===== config.mk =====
export PLATFORM = ihp-sg13g2
export DESIGN_NAME = conv_frame_ctrl_flat
export DESIGN_NICKNAME = d
export VERILOG_FILES = /design/src/rtl/conv_ctrl_pkg.sv /design/src/rtl/conv_frame_ctrl_if.sv /design/src/rtl/conv_ctrl_wdog.sv /design/src/rtl/conv_frame_ctrl.sv /design/src/flat_wrapper.sv
export SDC_FILE = /design/constraint.sdc
export NUM_CORES = 1
export LEC_CHECK = 0
export ABC_AREA = 1
export BUFFER_PORTS_ARGS = -buffer_cell sg13g2_buf_2
export CORE_MARGIN = 25
export CORE_UTILIZATION = 30
export DETAILED_ROUTE_END_ITERATION = 8
export GPL_ROUTABILITY_DRIVEN = 1
export GPL_TIMING_DRIVEN = 0
export SETUP_SLACK_MARGIN = 0.02
export SYNTH_ARGS = -nofsm -noshare
export SYNTH_HDL_FRONTEND = slang
export SYNTH_SLANG_ARGS = --single-unit

===== constraint.sdc =====
create_clock -name clk -period 1.94 [get_ports clk]
set_clock_uncertainty 0.15 [all_clocks]
set_input_delay 0.097 -clock clk [delete_from_list [all_inputs] [get_ports clk]]
set_output_delay 0.097 -clock clk [all_outputs]
set_load 0.01 [all_outputs]

===== src/rtl/conv_ctrl_pkg.sv =====
// Shared types, widths and the configuration legality check for the
// convolution frame sequencer.
package conv_ctrl_pkg;

    localparam int unsigned MAX_KERNAL_DEF = 3;
    localparam int unsigned X_MAX_DEF      = 16;
    localparam int unsigned Y_MAX_DEF      = 16;
    localparam int unsigned TIMEOUT_DEF    = 64;

    localparam int unsigned KW = 8;
    localparam int unsigned XW = $clog2(X_MAX_DEF) + 1;
    localparam int unsigned YW = $clog2(Y_MAX_DEF) + 1;
    localparam int unsigned CW = $clog2(X_MAX_DEF) + $clog2(Y_MAX_DEF) + 2;

    typedef enum logic [2:0] {
        IDLE    = 3'd0,
        START   = 3'd1,
        FILL    = 3'd2,
        OFFER   = 3'd3,
        ADVANCE = 3'd4,
        DONE    = 3'd5
    } ctrl_state_t;

    // Odd kernel within limits and a non-empty frame within the image bounds.
    function automatic logic cfg_legal(
        input logic [KW-1:0] k,
        input logic [XW-1:0] mx,
        input logic [YW-1:0] my,
        input int unsigned   k_max,
        input int unsigned   x_max,
        input int unsigned   y_max
    );
        return (k != '0) && k[0] && (32'(k) <= k_max)
            && (mx != '0) && (32'(mx) <= x_max)
            && (my != '0) && (32'(my) <= y_max);
    endfunction

endpackage


===== src/rtl/conv_frame_ctrl_if.sv =====
// Sequencer-side bundle: conv_memory/pixel_pos control plus the window
// valid/ready handshake toward the convolution engine.
interface conv_frame_ctrl_if;
    import conv_ctrl_pkg::*;

    logic [KW-1:0] kernel_size;
    logic [XW-1:0] max_x;
    logic [YW-1:0] max_y;
    logic          new_trans;
    logic          new_sample_req;
    logic          new_sample_ready;
    logic          win_valid;
    logic          win_ready;

    modport master (
        output kernel_size, max_x, max_y, new_trans, new_sample_req, win_valid,
        input  new_sample_ready, win_ready
    );

    modport slave (
        input  kernel_size, max_x, max_y, new_trans, new_sample_req, win_valid,
        output new_sample_ready, win_ready
    );
endinterface


===== src/rtl/conv_ctrl_wdog.sv =====
// FILL-state watchdog: counts enabled cycles since the last clear and flags
// when the count reaches TIMEOUT-1 so the FSM leaves on the TIMEOUT-th edge.
module conv_ctrl_wdog #(
    parameter int unsigned TIMEOUT = 64
) (
    input  logic clk,
    input  logic rst,
    input  logic clr,
    input  logic en,
    output logic expire_c
);
    localparam int unsigned TW = $clog2(TIMEOUT + 1);

    logic [TW-1:0] cnt_q, cnt_d;

    assign expire_c = en && (cnt_q == TW'(TIMEOUT - 1));

    always_comb begin
        cnt_d = cnt_q;
        if (clr) begin
            cnt_d = '0;
        end else if (en && !expire_c) begin
            cnt_d = cnt_q + TW'(1);
        end
    end

    always_ff @(posedge clk) begin
        if (rst) begin
            cnt_q <= '0;
        end else begin
            cnt_q <= cnt_d;
        end
    end
endmodule


===== src/rtl/conv_frame_ctrl.sv =====
// Frame-level sequencer for the Gaussian convolution front end.
// Optional FILL watchdog and timeout_err port enabled by CONV_TIMEOUT_EN.
module conv_frame_ctrl
    import conv_ctrl_pkg::*;
#(
`ifdef CONV_TIMEOUT_EN
    parameter int unsigned TIMEOUT    = TIMEOUT_DEF,
`endif
    parameter int unsigned MAX_KERNAL = MAX_KERNAL_DEF,
    parameter int unsigned X_MAX      = X_MAX_DEF,
    parameter int unsigned Y_MAX      = Y_MAX_DEF
) (
    input  logic                    clk,
    input  logic                    rst,
    input  logic                    start,
    input  logic                    abort,
    input  logic [KW-1:0]           cfg_kernel_size,
    input  logic [XW-1:0]           cfg_max_x,
    input  logic [YW-1:0]           cfg_max_y,
    output logic                    busy,
    output logic                    frame_done,
    output logic                    cfg_err,
    output logic [CW-1:0]           pix_count,
`ifdef CONV_TIMEOUT_EN
    output logic                    timeout_err,
`endif
    conv_frame_ctrl_if.master       mem
);

    ctrl_state_t   state_q, state_d;

    logic          ready_q;
    logic [KW-1:0] kernel_q, kernel_d;
    logic [XW-1:0] max_x_q, max_x_d;
    logic [YW-1:0] max_y_q, max_y_d;
    logic [CW-1:0] total_q, total_d;
    logic [CW-1:0] pix_q, pix_d;

    logic new_trans_q, new_trans_d;
    logic req_q, req_d;
    logic win_valid_q, win_valid_d;
    logic busy_q, busy_d;
    logic frame_done_q, frame_done_d;
    logic cfg_err_q, cfg_err_d;

    logic ready_rise_c;
    logic legal_c;
    logic start_ok_c;
    logic handshake_c;
    logic last_c;
    logic timeout_c;

    assign ready_rise_c = mem.new_sample_ready && !ready_q;
    assign legal_c      = cfg_legal(cfg_kernel_size, cfg_max_x, cfg_max_y,
                                    MAX_KERNAL, X_MAX, Y_MAX);
    assign start_ok_c   = (state_q == IDLE) && start && !abort && legal_c;
    assign handshake_c  = (state_q == OFFER) && mem.win_ready && !abort;
    assign last_c       = (pix_q == total_q - CW'(1));

`ifdef CONV_TIMEOUT_EN
    logic timeout_err_q, timeout_err_d;

    conv_ctrl_wdog #(
        .TIMEOUT (TIMEOUT)
    ) u_wdog (
        .clk      (clk),
        .rst      (rst),
        .clr      ((state_d == FILL) && (state_q != FILL)),
        .en       (state_q == FILL),
        .expire_c (timeout_c)
    );
`else
    assign timeout_c = 1'b0;
`endif

    // Next-state logic; abort overrides every transition.
    always_comb begin
        state_d = state_q;
        unique case (state_q)
            IDLE:    if (start_ok_c) state_d = START;
            START:   state_d = FILL;
            FILL: begin
                if (ready_rise_c)   state_d = OFFER;
                else if (timeout_c) state_d = IDLE;
            end
            OFFER:   if (mem.win_ready) state_d = last_c ? DONE : ADVANCE;
            ADVANCE: state_d = FILL;
            DONE:    state_d = IDLE;
            default: state_d = IDLE;
        endcase
        if (abort) begin
            state_d = IDLE;
        end
    end

    // Outputs decoded from the next state so the registered copies line up
    // with the state they belong to.
    always_comb begin
        new_trans_d  = 1'b0;
        req_d        = 1'b0;
        win_valid_d  = 1'b0;
        busy_d       = 1'b0;
        frame_done_d = 1'b0;
        unique case (state_d)
            START:   begin new_trans_d = 1'b1; busy_d = 1'b1; end
            FILL:    busy_d = 1'b1;
            OFFER:   begin win_valid_d = 1'b1; busy_d = 1'b1; end
            ADVANCE: begin req_d = 1'b1; busy_d = 1'b1; end
            DONE:    frame_done_d = 1'b1;
            default: ;
        endcase
        cfg_err_d = (state_q == IDLE) && start && !abort && !legal_c;
`ifdef CONV_TIMEOUT_EN
        timeout_err_d = (state_q == FILL) && timeout_c && !ready_rise_c && !abort;
`endif
    end

    // Config latch, frame total (multiplied once in START) and window count.
    always_comb begin
        kernel_d = kernel_q;
        max_x_d  = max_x_q;
        max_y_d  = max_y_q;
        total_d  = total_q;
        pix_d    = pix_q;
        if (start_ok_c) begin
            kernel_d = cfg_kernel_size;
            max_x_d  = cfg_max_x;
            max_y_d  = cfg_max_y;
            pix_d    = '0;
        end
        if (state_q == START) begin
            total_d = CW'(max_x_q) * CW'(max_y_q);
        end
        if (handshake_c) begin
            pix_d = pix_q + CW'(1);
        end
    end

    always_ff @(posedge clk) begin
        if (rst) begin
            state_q      <= IDLE;
            ready_q      <= 1'b0;
            kernel_q     <= '0;
            max_x_q      <= '0;
            max_y_q      <= '0;
            total_q      <= '0;
            pix_q        <= '0;
            new_trans_q  <= 1'b0;
            req_q        <= 1'b0;
            win_valid_q  <= 1'b0;
            busy_q       <= 1'b0;
            frame_done_q <= 1'b0;
            cfg_err_q    <= 1'b0;
        end else begin
            state_q      <= state_d;
            ready_q      <= mem.new_sample_ready;
            kernel_q     <= kernel_d;
            max_x_q      <= max_x_d;
            max_y_q      <= max_y_d;
            total_q      <= total_d;
            pix_q        <= pix_d;
            new_trans_q  <= new_trans_d;
            req_q        <= req_d;
            win_valid_q  <= win_valid_d;
            busy_q       <= busy_d;
            frame_done_q <= frame_done_d;
            cfg_err_q    <= cfg_err_d;
        end
    end

`ifdef CONV_TIMEOUT_EN
    always_ff @(posedge clk) begin
        if (rst) begin
            timeout_err_q <= 1'b0;
        end else begin
            timeout_err_q <= timeout_err_d;
        end
    end

    assign timeout_err = timeout_err_q;
`endif

    assign mem.kernel_size    = kernel_q;
    assign mem.max_x          = max_x_q;
    assign mem.max_y          = max_y_q;
    assign mem.new_trans      = new_trans_q;
    assign mem.new_sample_req = req_q;
    assign mem.win_valid      = win_valid_q;
    assign busy               = busy_q;
    assign frame_done         = frame_done_q;
    assign cfg_err            = cfg_err_q;
    assign pix_count          = pix_q;

endmodule


===== src/flat_wrapper.sv =====
// flat-port wrapper written by rule: the top's interface ports become plain ports
module conv_frame_ctrl_flat import conv_ctrl_pkg::*;
#(

    parameter int unsigned MAX_KERNAL = MAX_KERNAL_DEF,
    parameter int unsigned X_MAX      = X_MAX_DEF,
    parameter int unsigned Y_MAX      = Y_MAX_DEF
)
  (clk, rst, start, abort, cfg_kernel_size, cfg_max_x, cfg_max_y, busy, frame_done, cfg_err, pix_count, mem_kernel_size, mem_max_x, mem_max_y, mem_new_trans, mem_new_sample_req, mem_win_valid, mem_new_sample_ready, mem_win_ready);
  conv_frame_ctrl_if mem_i ();
  input  logic clk;
  input  logic rst;
  input  logic start;
  input  logic abort;
  input  logic [KW-1:0] cfg_kernel_size;
  input  logic [XW-1:0] cfg_max_x;
  input  logic [YW-1:0] cfg_max_y;
  output logic busy;
  output logic frame_done;
  output logic cfg_err;
  output logic [CW-1:0] pix_count;
  output wire logic [$bits(mem_i.kernel_size)-1:0] mem_kernel_size;
  output wire logic [$bits(mem_i.max_x)-1:0] mem_max_x;
  output wire logic [$bits(mem_i.max_y)-1:0] mem_max_y;
  output wire logic [$bits(mem_i.new_trans)-1:0] mem_new_trans;
  output wire logic [$bits(mem_i.new_sample_req)-1:0] mem_new_sample_req;
  output wire logic [$bits(mem_i.win_valid)-1:0] mem_win_valid;
  input wire logic [$bits(mem_i.new_sample_ready)-1:0] mem_new_sample_ready;
  input wire logic [$bits(mem_i.win_ready)-1:0] mem_win_ready;
  assign mem_kernel_size = mem_i.kernel_size;
  assign mem_max_x = mem_i.max_x;
  assign mem_max_y = mem_i.max_y;
  assign mem_new_trans = mem_i.new_trans;
  assign mem_new_sample_req = mem_i.new_sample_req;
  assign mem_win_valid = mem_i.win_valid;
  assign mem_i.new_sample_ready = mem_new_sample_ready;
  assign mem_i.win_ready = mem_win_ready;
  conv_frame_ctrl #(.MAX_KERNAL(MAX_KERNAL), .X_MAX(X_MAX), .Y_MAX(Y_MAX)) u_core (.clk(clk), .rst(rst), .start(start), .abort(abort), .cfg_kernel_size(cfg_kernel_size), .cfg_max_x(cfg_max_x), .cfg_max_y(cfg_max_y), .busy(busy), .frame_done(frame_done), .cfg_err(cfg_err), .pix_count(pix_count), .mem(mem_i));
endmodule

==> impl_results.md, run 1 <==
- Via Count: 3042
- Min cycle time layout: 2.00 ns
- Antenna cells: 0
- Most common cell after layout, fill and taps aside: inv_1
- Unrepaired setup endpoints after global routing: yes
- Overall power: 1780 uW
- Max VDD drop: 9.79 mV
- Sequential share of the synthesized area: 0.408
- # IOs: 58
- Worst Setup Start Kind: register
- Pins over their fanout limit: 0
- CTS tree: done
- Slew Limit Fails: 0
- Die ar.: ~36000 sq um
- Highest cell delay on the worst timing path: ~0.28 ns
- Largest net degree at the start of global routing: 9
- Worst path most repeated cell: xnor2_1
- Commonest cells after routing, fill and taps aside: inv_1 (63), nand2_1 (56), buf_2 (56), tiehi (48), buf_1 (46)
- Mapped Area: roughly 5800 sq um
- TAP cells: 0
- Metal4 Wirelength: 130 um
- Worst-margin pin slew: between 0.3 and 0.4 ns
- Port Buffers: 56
- Die W: roughly 190 um
- Setup TNS: -0.0921 ns
- CTS root buffer: buf_4
- Wire length per cell: 20.3 um
- Setup CP Type: reg2reg
- Dpl ws: approximately 0.0055 ns
- Avg Cell Area, Syn: about 13 sq um
- Metal3 WL: between 5 and 6 mm
- DRC: 0
- Yosys top cell area share: 0.408
- FMAX: around 500 MHz
- Synthesis-stage register bit count: 48
- Crit Path Max Fanout: 7
- Netlist cell types: 30
- Final hold viol count: 0
- Placement Cell Area: approximately 6700 sq um
- LEAKAGE: 0.743 uW
- Share of layout cells above drive strength 1: 0.192
- CP top delay family: simple AND/OR/NAND/NOR gates
- Worst setup margin: -0.0561 ns
- Power Dens Cells: 244 nW/um^2
- Slew HR: 0.872
- CTS H-Tree Depth: 3
- Ranking of synthesized cells by area: dfrbpq_1 (41%), nand2_1 (7.5%), xnor2_1 (7.5%)
- ANT nets after route: 0
- Vias per std cell: approximately 5.1
- DRT Wirelength: 12.1 mm
- Max_cap viols: 0
- Vias in the first global route: 2960
- Metal2 WL: 6.97 mm
- Final period util: 1.03
- Layout area overhead: 26.9%
- Clock tree sinks: 48
- Hold Path Class: in2reg
- Final design utilization: 0.389
- Outcome: complete, but fails checks
- Initial antenna violation count: 0
- Synth warnings: 1
- Post-synthesis cell type with the largest combined area: dfrbpq_1
- Clock slew at reported path FFs: 0.05 ns
- Overflow after GRT: 0
- Setup-failing EPs final: 2
- Synth Instances: 435
- CTS buffer count: 9
- 1st-iter DRT viols: 133
- Post-route cell area: 7320 sq um
- Initial Util: 0.307
- Post-DP HPWL: 9.66 mm
- Drt pass-1 iters: 4
- CP Capture Type: register
- CP bufs+invs: 1
- Clock Latency Late Sink: approximately 0.23 ns
- First-pass GRT wire length: 18.8 mm
- Slowest-stage cell, CP: dfrbpq_1
- Critical path arrival: 1.95 ns
- GRT Total Usage: 0.0456
- Die Height: 189 um
- Num rows: 36
- Failing checks: setup timing
- Core box area: 18800 sq um
- Worst-path cell chain: nand2_2, o21ai_1, xnor2_1, xnor2_1, xnor2_1, nand2b_2, nand2_2, nor3_2, buf_1, nor2b_2, nor3_1, nor2_1, a21oi_1
- Final Wtd Congestion: between 0.5 and 0.6
- Longest Clk Path Bufs: 2
- Net count of the finished layout: approximately 630
- Worst EP required: 1.90 ns
==> tightest hold or removal path, stage by stage <==
cell and delay, ns:
buf_2 0.05, nor3_1 0.03, nand3_1 0.04, a21oi_1 0.03, nand2_1 0.06, nor2_1 0.05
==> registers in the layout, indices dropped and copies added, names as in the netlist, 3 cells and up <==
register	cells
u_core.pix_count	10
u_core.total_q	10
u_core.state_q	3
u_core.mem.kernel_size	8
u_core.mem.max_x	5
u_core.mem.max_y	5
==> report_power, final <==
group	switching, uW	internal, uW
Sequential	0.497	1340
Combinational	35.6	34.6
Clock	206	171
==> cells in the mapped netlist <==
library cell / count
inv_1: 63
nand2_1: 60
dfrbpq_1: 48
nor2_1: 46
a21oi_1: 35
o21ai_1: 35
xnor2_1: 30
nand3_1: 23
nand2_2: 18
buf_1: 9
nor3_1: 8
xor2_1: 8
nor2b_1: 7
and3_1: 6
nand2b_1: 6
or2_1: 4
a21oi_2: 3
a22oi_1: 3
and2_1: 3
nand2b_2: 3
nor4_1: 3
a221oi_1: 2
inv_2: 2
nor2_2: 2
nor3_2: 2
or3_1: 2
nand3b_1: 1
nand4_1: 1
nor2b_2: 1
tiehi: 1
==> kinds of logic (layout without fill, tap and decap cells) <==
family | Yosys count | count (layout) | share of synthesized area
xor gates and xnor gates | 38 | 38 | 0.0956
and+or+nand+nor | 196 | 196 | 0.294
AOI/OAI and AO/OA | 78 | 78 | 0.128
buffers and inverters | 74 | 191 | 0.0733
other | 1 | 48 | 0.00126
DFF | 48 | 48 | 0.408
==> stage by stage <==
step	cells	hold slack, ns
6_report	599	0.0162
5_1_grt	599	0.0203
2_1_floorplan	482	0.0386
4_1_cts	572	0.0112
3_5_place_dp	548	0.118
3_3_place_gp	538	0.113
==> timing repair <==
action | in CTS | in global routing
gates resized for setup | 5 | 15
endpoints found under the hold margin | 20 | 0
setup buffers | 0 | 27
cloned | 0 | 0
hold buffers | 15 | 0
setup endpoints to repair | 2 | 10
pin swaps | 0 | 29
==> worst paths after layout <==
path                                          start                                endpoint  slack (ns)  cells past startpoint
max                u_core.mem.max_x[3]$_SDFFE_PP0P_          u_core.total_q[7]$_SDFFE_PP0P_       -0.06                     13
min                              cfg_kernel_size[2]         u_core.mem.new_trans$_SDFF_PP0_        0.02                      6
min reg2reg  u_core.mem.kernel_size[7]$_SDFFE_PP0P_  u_core.mem.kernel_size[7]$_SDFFE_PP0P_        0.13                      1
max reg2reg        u_core.mem.max_x[3]$_SDFFE_PP0P_          u_core.total_q[7]$_SDFFE_PP0P_       -0.06                     13
==> metal layers <==
metal	up-vias	part of all wire	track usage
Metal1	1708	-	-
Metal2	1308	0.57	0.117
Metal3	26	0.41	0.0705
Metal4	0	0.011	0
Metal5	-	0	0
==> final cells by class <==
class	instances	area (sq um)
repair buffers	108	1020
plain buffers	9	65.3
inverters	65	361
multi-input cells	312	3030
clock buffers	9	131
tie cells	48	348
flip-flops and latches	48	2370
fillers	1229	11500
(Power assumes the default switching activity.)
==> run 2: changes to the inputs <==
- GPL_TIMING_DRIVEN: 0 -> default
- clock period: 1.94 -> 1.8 ns (I/O delays scaled with it)
==> impl_results.md, run 2 (synthesis gave the netlist of run 1 again) <==
- CP Capture Type: register
- CTS root buffer: buf_4
- Initial Util: 0.307
- Port Buffers: 57
- Metal3 WL: 4.75 mm
- CTS buffer count: 9
- Initial antenna violation count: 0
- Post-DP HPWL: 9.55 mm
- DRT Wirelength: about 12 mm
- Setup-failing EPs final: 1
- Power Dens Cells: 258 nW/um^2
- Worst EP required: 1.76 ns
- Worst Setup Start Kind: register
- Antenna cells: 0
- Worst-margin pin slew: ~0.21 ns
- Clock Latency Late Sink: 0.22 ns
- Largest net degree at the start of global routing: 9
- Most common cell after layout, fill and taps aside: inv_1
- Flop-to-flop setup slack: -0.002 ns
- Dpl ws: -0.0573 ns
- Final hold viol count: 0
- Vias in the first global route: 3215
- Pins over their fanout limit: 0
- Vias per std cell: 5.06
- DRC: 0
- R2r startpoint: u_core.mem.max_y[3]$_SDFFE_PP0P_
- Placed cells: between 500 and 600
- Outcome: complete, but fails checks
- FMAX: 555 MHz
- Drt pass-1 iters: 4
- HP Start: cfg_kernel_size[7]
- # IOs: 58
- Hold Slack: roughly 0.029 ns
- Metal4 Wirelength: 261 um
- Crit Path Max Fanout: 6
- Setup crit start: u_core.mem.max_y[3]$_SDFFE_PP0P_
- Net count of the finished layout: 634
- First-pass GRT wire length: 19.2 mm
- Clock tree sinks: 48
- CTS H-Tree Depth: 3
- Final design utilization: 0.396
- CTS tree: done
- Die W: approximately 190 um
- Overflow after GRT: 0
- Layout area overhead: 29.2%
- Failing checks: setup timing
- Setup CP Type: reg2reg
- Min cycle time layout: 1.80 ns
- Longest Clk Path Bufs: 2
- Core box area: approximately 19000 sq um
- Num rows: 36
- TAP cells: 0
- Die ar.: 35600 sq um
- Die Height: 189 um
- GRT Total Usage: 0.0456
- Clock slew at reported path FFs: 0.05 ns
- Via Count: 3079
- Cell Count, Final, Fillers Out: 608
- Wire length per cell: just under 20 um
- Slew Limit Fails: 0
- Share of layout cells above drive strength 1: 0.211
- Critical path arrival: approximately 1.8 ns
- Max_cap viols: 0
- Final Wtd Congestion: 0.540
- Max VDD drop: roughly 2.4 mV
- Final period util: 1.00
- 1st-iter DRT viols: 157
- Commonest cells after routing, fill and taps aside: inv_1 (62), buf_2 (59), nand2_1 (56), buf_1 (49), tiehi (48)
- ANT nets after route: 0
- Hold Path Class: in2reg
- Overall power: 1920 uW
- Worst setup margin: -0.00150 ns
- Metal2 WL: about 7 mm
- LEAKAGE: 0.740 uW
- Slew HR: 0.914
- Unrepaired setup endpoints after global routing: yes
==> run 2: cell count changes in the layout (fill, tap and decap cells not counted), sizes merged <==
cell / change
buf: +8
dlygate4sd3: +1
==> run 2: what timing repair did <==
item,CTS,global route
hold buffers,16,0
gates resized for setup,10,18
setup buffers,5,10
pin swaps,12,19
endpoints found under the setup margin,4,25
hold endpoints to repair,19,0
==> run 2: path summary, 6_finish.rpt <==
path,endpoint,cells after the start
setup / recovery,u_core.total_q[8]$_SDFFE_PP0P_,16
hold / removal,u_core.mem.new_trans$_SDFF_PP0_,6
setup reg to reg,u_core.total_q[8]$_SDFFE_PP0P_,16
hold reg to reg,u_core.mem.kernel_size[5]$_SDFFE_PP0P_,1
==> run 2: power by group <==
group / switching [uW] / total [uW] / internal, uW
Combinational: 38.5 / 76.7 / 38.2
Sequential: 0.485 / 1440 / 1440
Clock: 220 / 404 / 184
==> run 2: layer usage <==
metal,up-vias,track usage
Metal4,2,0
Metal5,-,0
Metal2,1292,0.119
Metal1,1723,-
Metal3,62,0.0690
==> run 2: metrics by stage <==
step	setup TNS [ns]	area (sq um)
after global routing	-0.870	7460
final	-0.00150	7460
after detailed placement	-0.148	6840
after global placement	0	6840
after floorplan	0	6110
after CTS	-0.00971	7300
==> run 2: area by class of cell <==
cell class	instances	area, sq um
clock buffer	9	131
fill	1210	11400
inverter	65	359
multi-input combinational	312	3070
sequential	48	2360
tie	48	348
timing repair buffer	126	1180
==> run 2: critical path, stage by stage (launching register included) <==
cell      delay [ns]
dfrbpq_2        0.23
nand2_2         0.07
xnor2_1         0.11
buf_1           0.10
nor2_2          0.04
nor2_2          0.07
inv_2           0.04
xnor2_1         0.11
xnor2_1         0.12
nand2b_2        0.13
nand2_2         0.06
nor3_2          0.12
nand3_1         0.14
nand2_1         0.08
nand2_2         0.05
nand2_2         0.04
a21oi_2         0.05
==> run 3: changes to the inputs <==
- CELL_PAD_IN_SITES_DETAIL_PLACEMENT: default -> 0
- CELL_PAD_IN_SITES_GLOBAL_PLACEMENT: default -> 2
- CORE_MARGIN: 25 -> default
- PLACE_DENSITY_LB_ADDON: default -> 0.1
==> impl_results.md, run 3 (synthesis gave the netlist of run 1 again) <==
- Slew HR: 0.914
- Critical path arrival: 1.75 ns
- Max VDD drop: 2.66 mV
- Net count of the finished layout: 635
- Num rows: 36
- CTS H-Tree Depth: 3
- Clock Latency Late Sink: 0.23 ns
- Port Buffers: 57
- Clock tree sinks: 48
- FMAX: 562 MHz
- LEAKAGE: roughly 0.73 uW
- Overflow after GRT: 0
- CTS root buffer: buf_4
- NetSw: 272 uW
- R2r startpoint: u_core.mem.max_x[2]$_SDFFE_PP0P_
- Layout area overhead: 29.9%
- Via Count: 3084
- Endpoint, Worst Hold: u_core.frame_done$_SDFF_PP0_
- Die ar.: 30200 sq um
- Clock slew at reported path FFs: 0.05 ns
- Clock power share: 0.216
- Dpl ws: -0.0470 ns
- Longest Clk Path Bufs: 2
- Setup CP Type: reg2reg
- Worst Setup Start Kind: register
- CTS tree: done
- Flop-to-flop setup slack: 0.02 ns
- Combinational share of power: 0.040
- Largest net degree at the start of global routing: 9
- HP Start: mem_win_ready
- Worst EP required: 1.76 ns
- Wire length per cell: 20.0 um
- Max_cap viols: 0
- DRT Wirelength: about 12 mm
- Drt pass-1 iters: 4
- Hold Slack: 0.00673 ns
- Crit Path Max Fanout: 5
- Critical R2R Capture: u_core.total_q[8]$_SDFFE_PP0P_
- Antenna cells: 0
- Slew Limit Fails: 0
- Unrepaired setup endpoints after global routing: yes
- Initial Util: 0.307
- Initial antenna violation count: 0
- Most common cell after layout, fill and taps aside: buf_2
- Worst setup margin: between 0.015 and 0.02 ns
- Fill count: 1260
- Die Height: 174 um
- Post-DP HPWL: 9.68 mm
- Hold Path Class: in2reg
- Final Wtd Congestion: 0.565
- CP Capture Type: register
- Cell Count, Final, Fillers Out: around 610
- First-pass GRT wire length: between 15 and 20 mm
- Internal: roughly 1700 uW
- Vias per std cell: a little over 5
- Power Dens Cells: 258 nW/um^2
- Final period util: 0.989
- ANT nets after route: 0
- Vias in the first global route: about 3200
- Pins over their fanout limit: 0
- Die W: 174 um
- Worst Reg2Reg Path Length in Cells: 15
- 1st-iter DRT viols: roughly 110
- Commonest cells after routing, fill and taps aside: buf_2 (61), inv_1 (59), buf_1 (51), nand2_1 (50), tiehi (48)
- Setup-failing EPs final: 0
- Min cycle time layout: around 1.8 ns
- Outcome: completed
- GRT Total Usage: 0.0556
- Switching Fraction: 0.141
- Hold Path Stages: 5
- Placed cells: about 570
- Share of layout cells above drive strength 1: 0.233
- CTS buffer count: 9
- Flop pwr share: 0.745
- # IOs: 58
- DRC: 0
- TAP cells: 0
- Worst-margin pin slew: 0.215 ns
- Core box area: about 19000 sq um
- Final hold viol count: 0
run 3: cell types whose count changed in the layout (fill, tap and decap cells not counted), moves of 2 or more:
cell      change
dfrbpq_2      +3
buf_1         +2
dfrbpq_1      -3
inv_1         -3
nand2_2       +6
buf_2         +2
nand2_1       -6
buf_4         -2
inv_2         +3
run 3: how the worst max path moves through the flow:
stage | slack [ns] | startpoint | end
2_1_floorplan | 0.09 | u_core.mem.max_y[4]$_SDFFE_PP0P_ | u_core.total_q[8]$_SDFFE_PP0P_
3_3_place_gp | -0.05 | u_core.mem.max_x[2]$_SDFFE_PP0P_ | u_core.total_q[8]$_SDFFE_PP0P_
3_5_place_dp | -0.05 | u_core.mem.max_x[2]$_SDFFE_PP0P_ | u_core.total_q[8]$_SDFFE_PP0P_
4_1_cts | 0.006 | u_core.mem.max_y[3]$_SDFFE_PP0P_ | u_core.total_q[8]$_SDFFE_PP0P_
5_1_grt | -0.14 | u_core.mem.max_y[4]$_SDFFE_PP0P_ | u_core.total_q[8]$_SDFFE_PP0P_
6_report | 0.02 | u_core.mem.max_x[2]$_SDFFE_PP0P_ | u_core.total_q[8]$_SDFFE_PP0P_
run 3: stage by stage:
stage               total power, uW   util  TNS, ns  cell area, sq um
floorplan                      1490      -        0              6110
global placement               1510  0.365  -0.0878              6870
detailed placement             1510  0.365  -0.0721              6870
CTS                            1950  0.389        0              7330
global route                   2000  0.398   -0.829              7490
finish                         1930  0.398        0              7490
run 3: power by group through the flow:
| stage | registers, uW | clock network, uW | logic (uW) |
|---|---|---|---|
| 5_1_grt | 1440 | 478 | 85.5 |
| 3_5_place_dp | 1460 | 0 | 53.8 |
| 3_3_place_gp | 1460 | 0 | 53.1 |
| 6_report | 1440 | 417 | 76.4 |
| 4_1_cts | 1440 | 440 | 73.9 |
| 2_1_floorplan | 1460 | 0 | 25.2 |
run 3: repair_timing:
| item | CTS | global route |
|---|---|---|
| pin swaps | 12 | 19 |
| resized for setup | 13 | 31 |
| setup endpoints to repair | 8 | 26 |
| setup buffers | 6 | 8 |
| hold endpoints to repair | 19 | 0 |
| hold buffers | 15 | 0 |
run 3: final cells by class:
class,count,area (sq um),area share
clock buffer,9,131,0.0174
inverter,65,365,0.0487
multi-input combinational,312,3110,0.415
sequential,48,2370,0.316
tie,48,348,0.0465
timing repair buffer,127,1170,0.156
run 3: layer usage:
layer,share of wire,wire length (um),up-vias,track usage
Metal2,0.56,6810,1327,0.143
Metal4,0.0096,117,2,0
Metal5,0.00016,2,-,0
Metal1,-,-,1723,-
Metal3,0.43,5270,32,0.0862
run 3: worst max-delay path: stages, from the launching register on:
cell	delay, ns
dfrbpq_2	0.23
nand2_2	0.07
buf_1	0.07
o21ai_1	0.11
xnor2_1	0.13
xnor2_1	0.14
nor2b_2	0.15
xor2_1	0.14
nand2_1	0.10
nor2_1	0.07
nand2_1	0.05
nor2b_2	0.09
nand2_1	0.05
nand2_2	0.05
nand2_2	0.04
a21oi_2	0.05
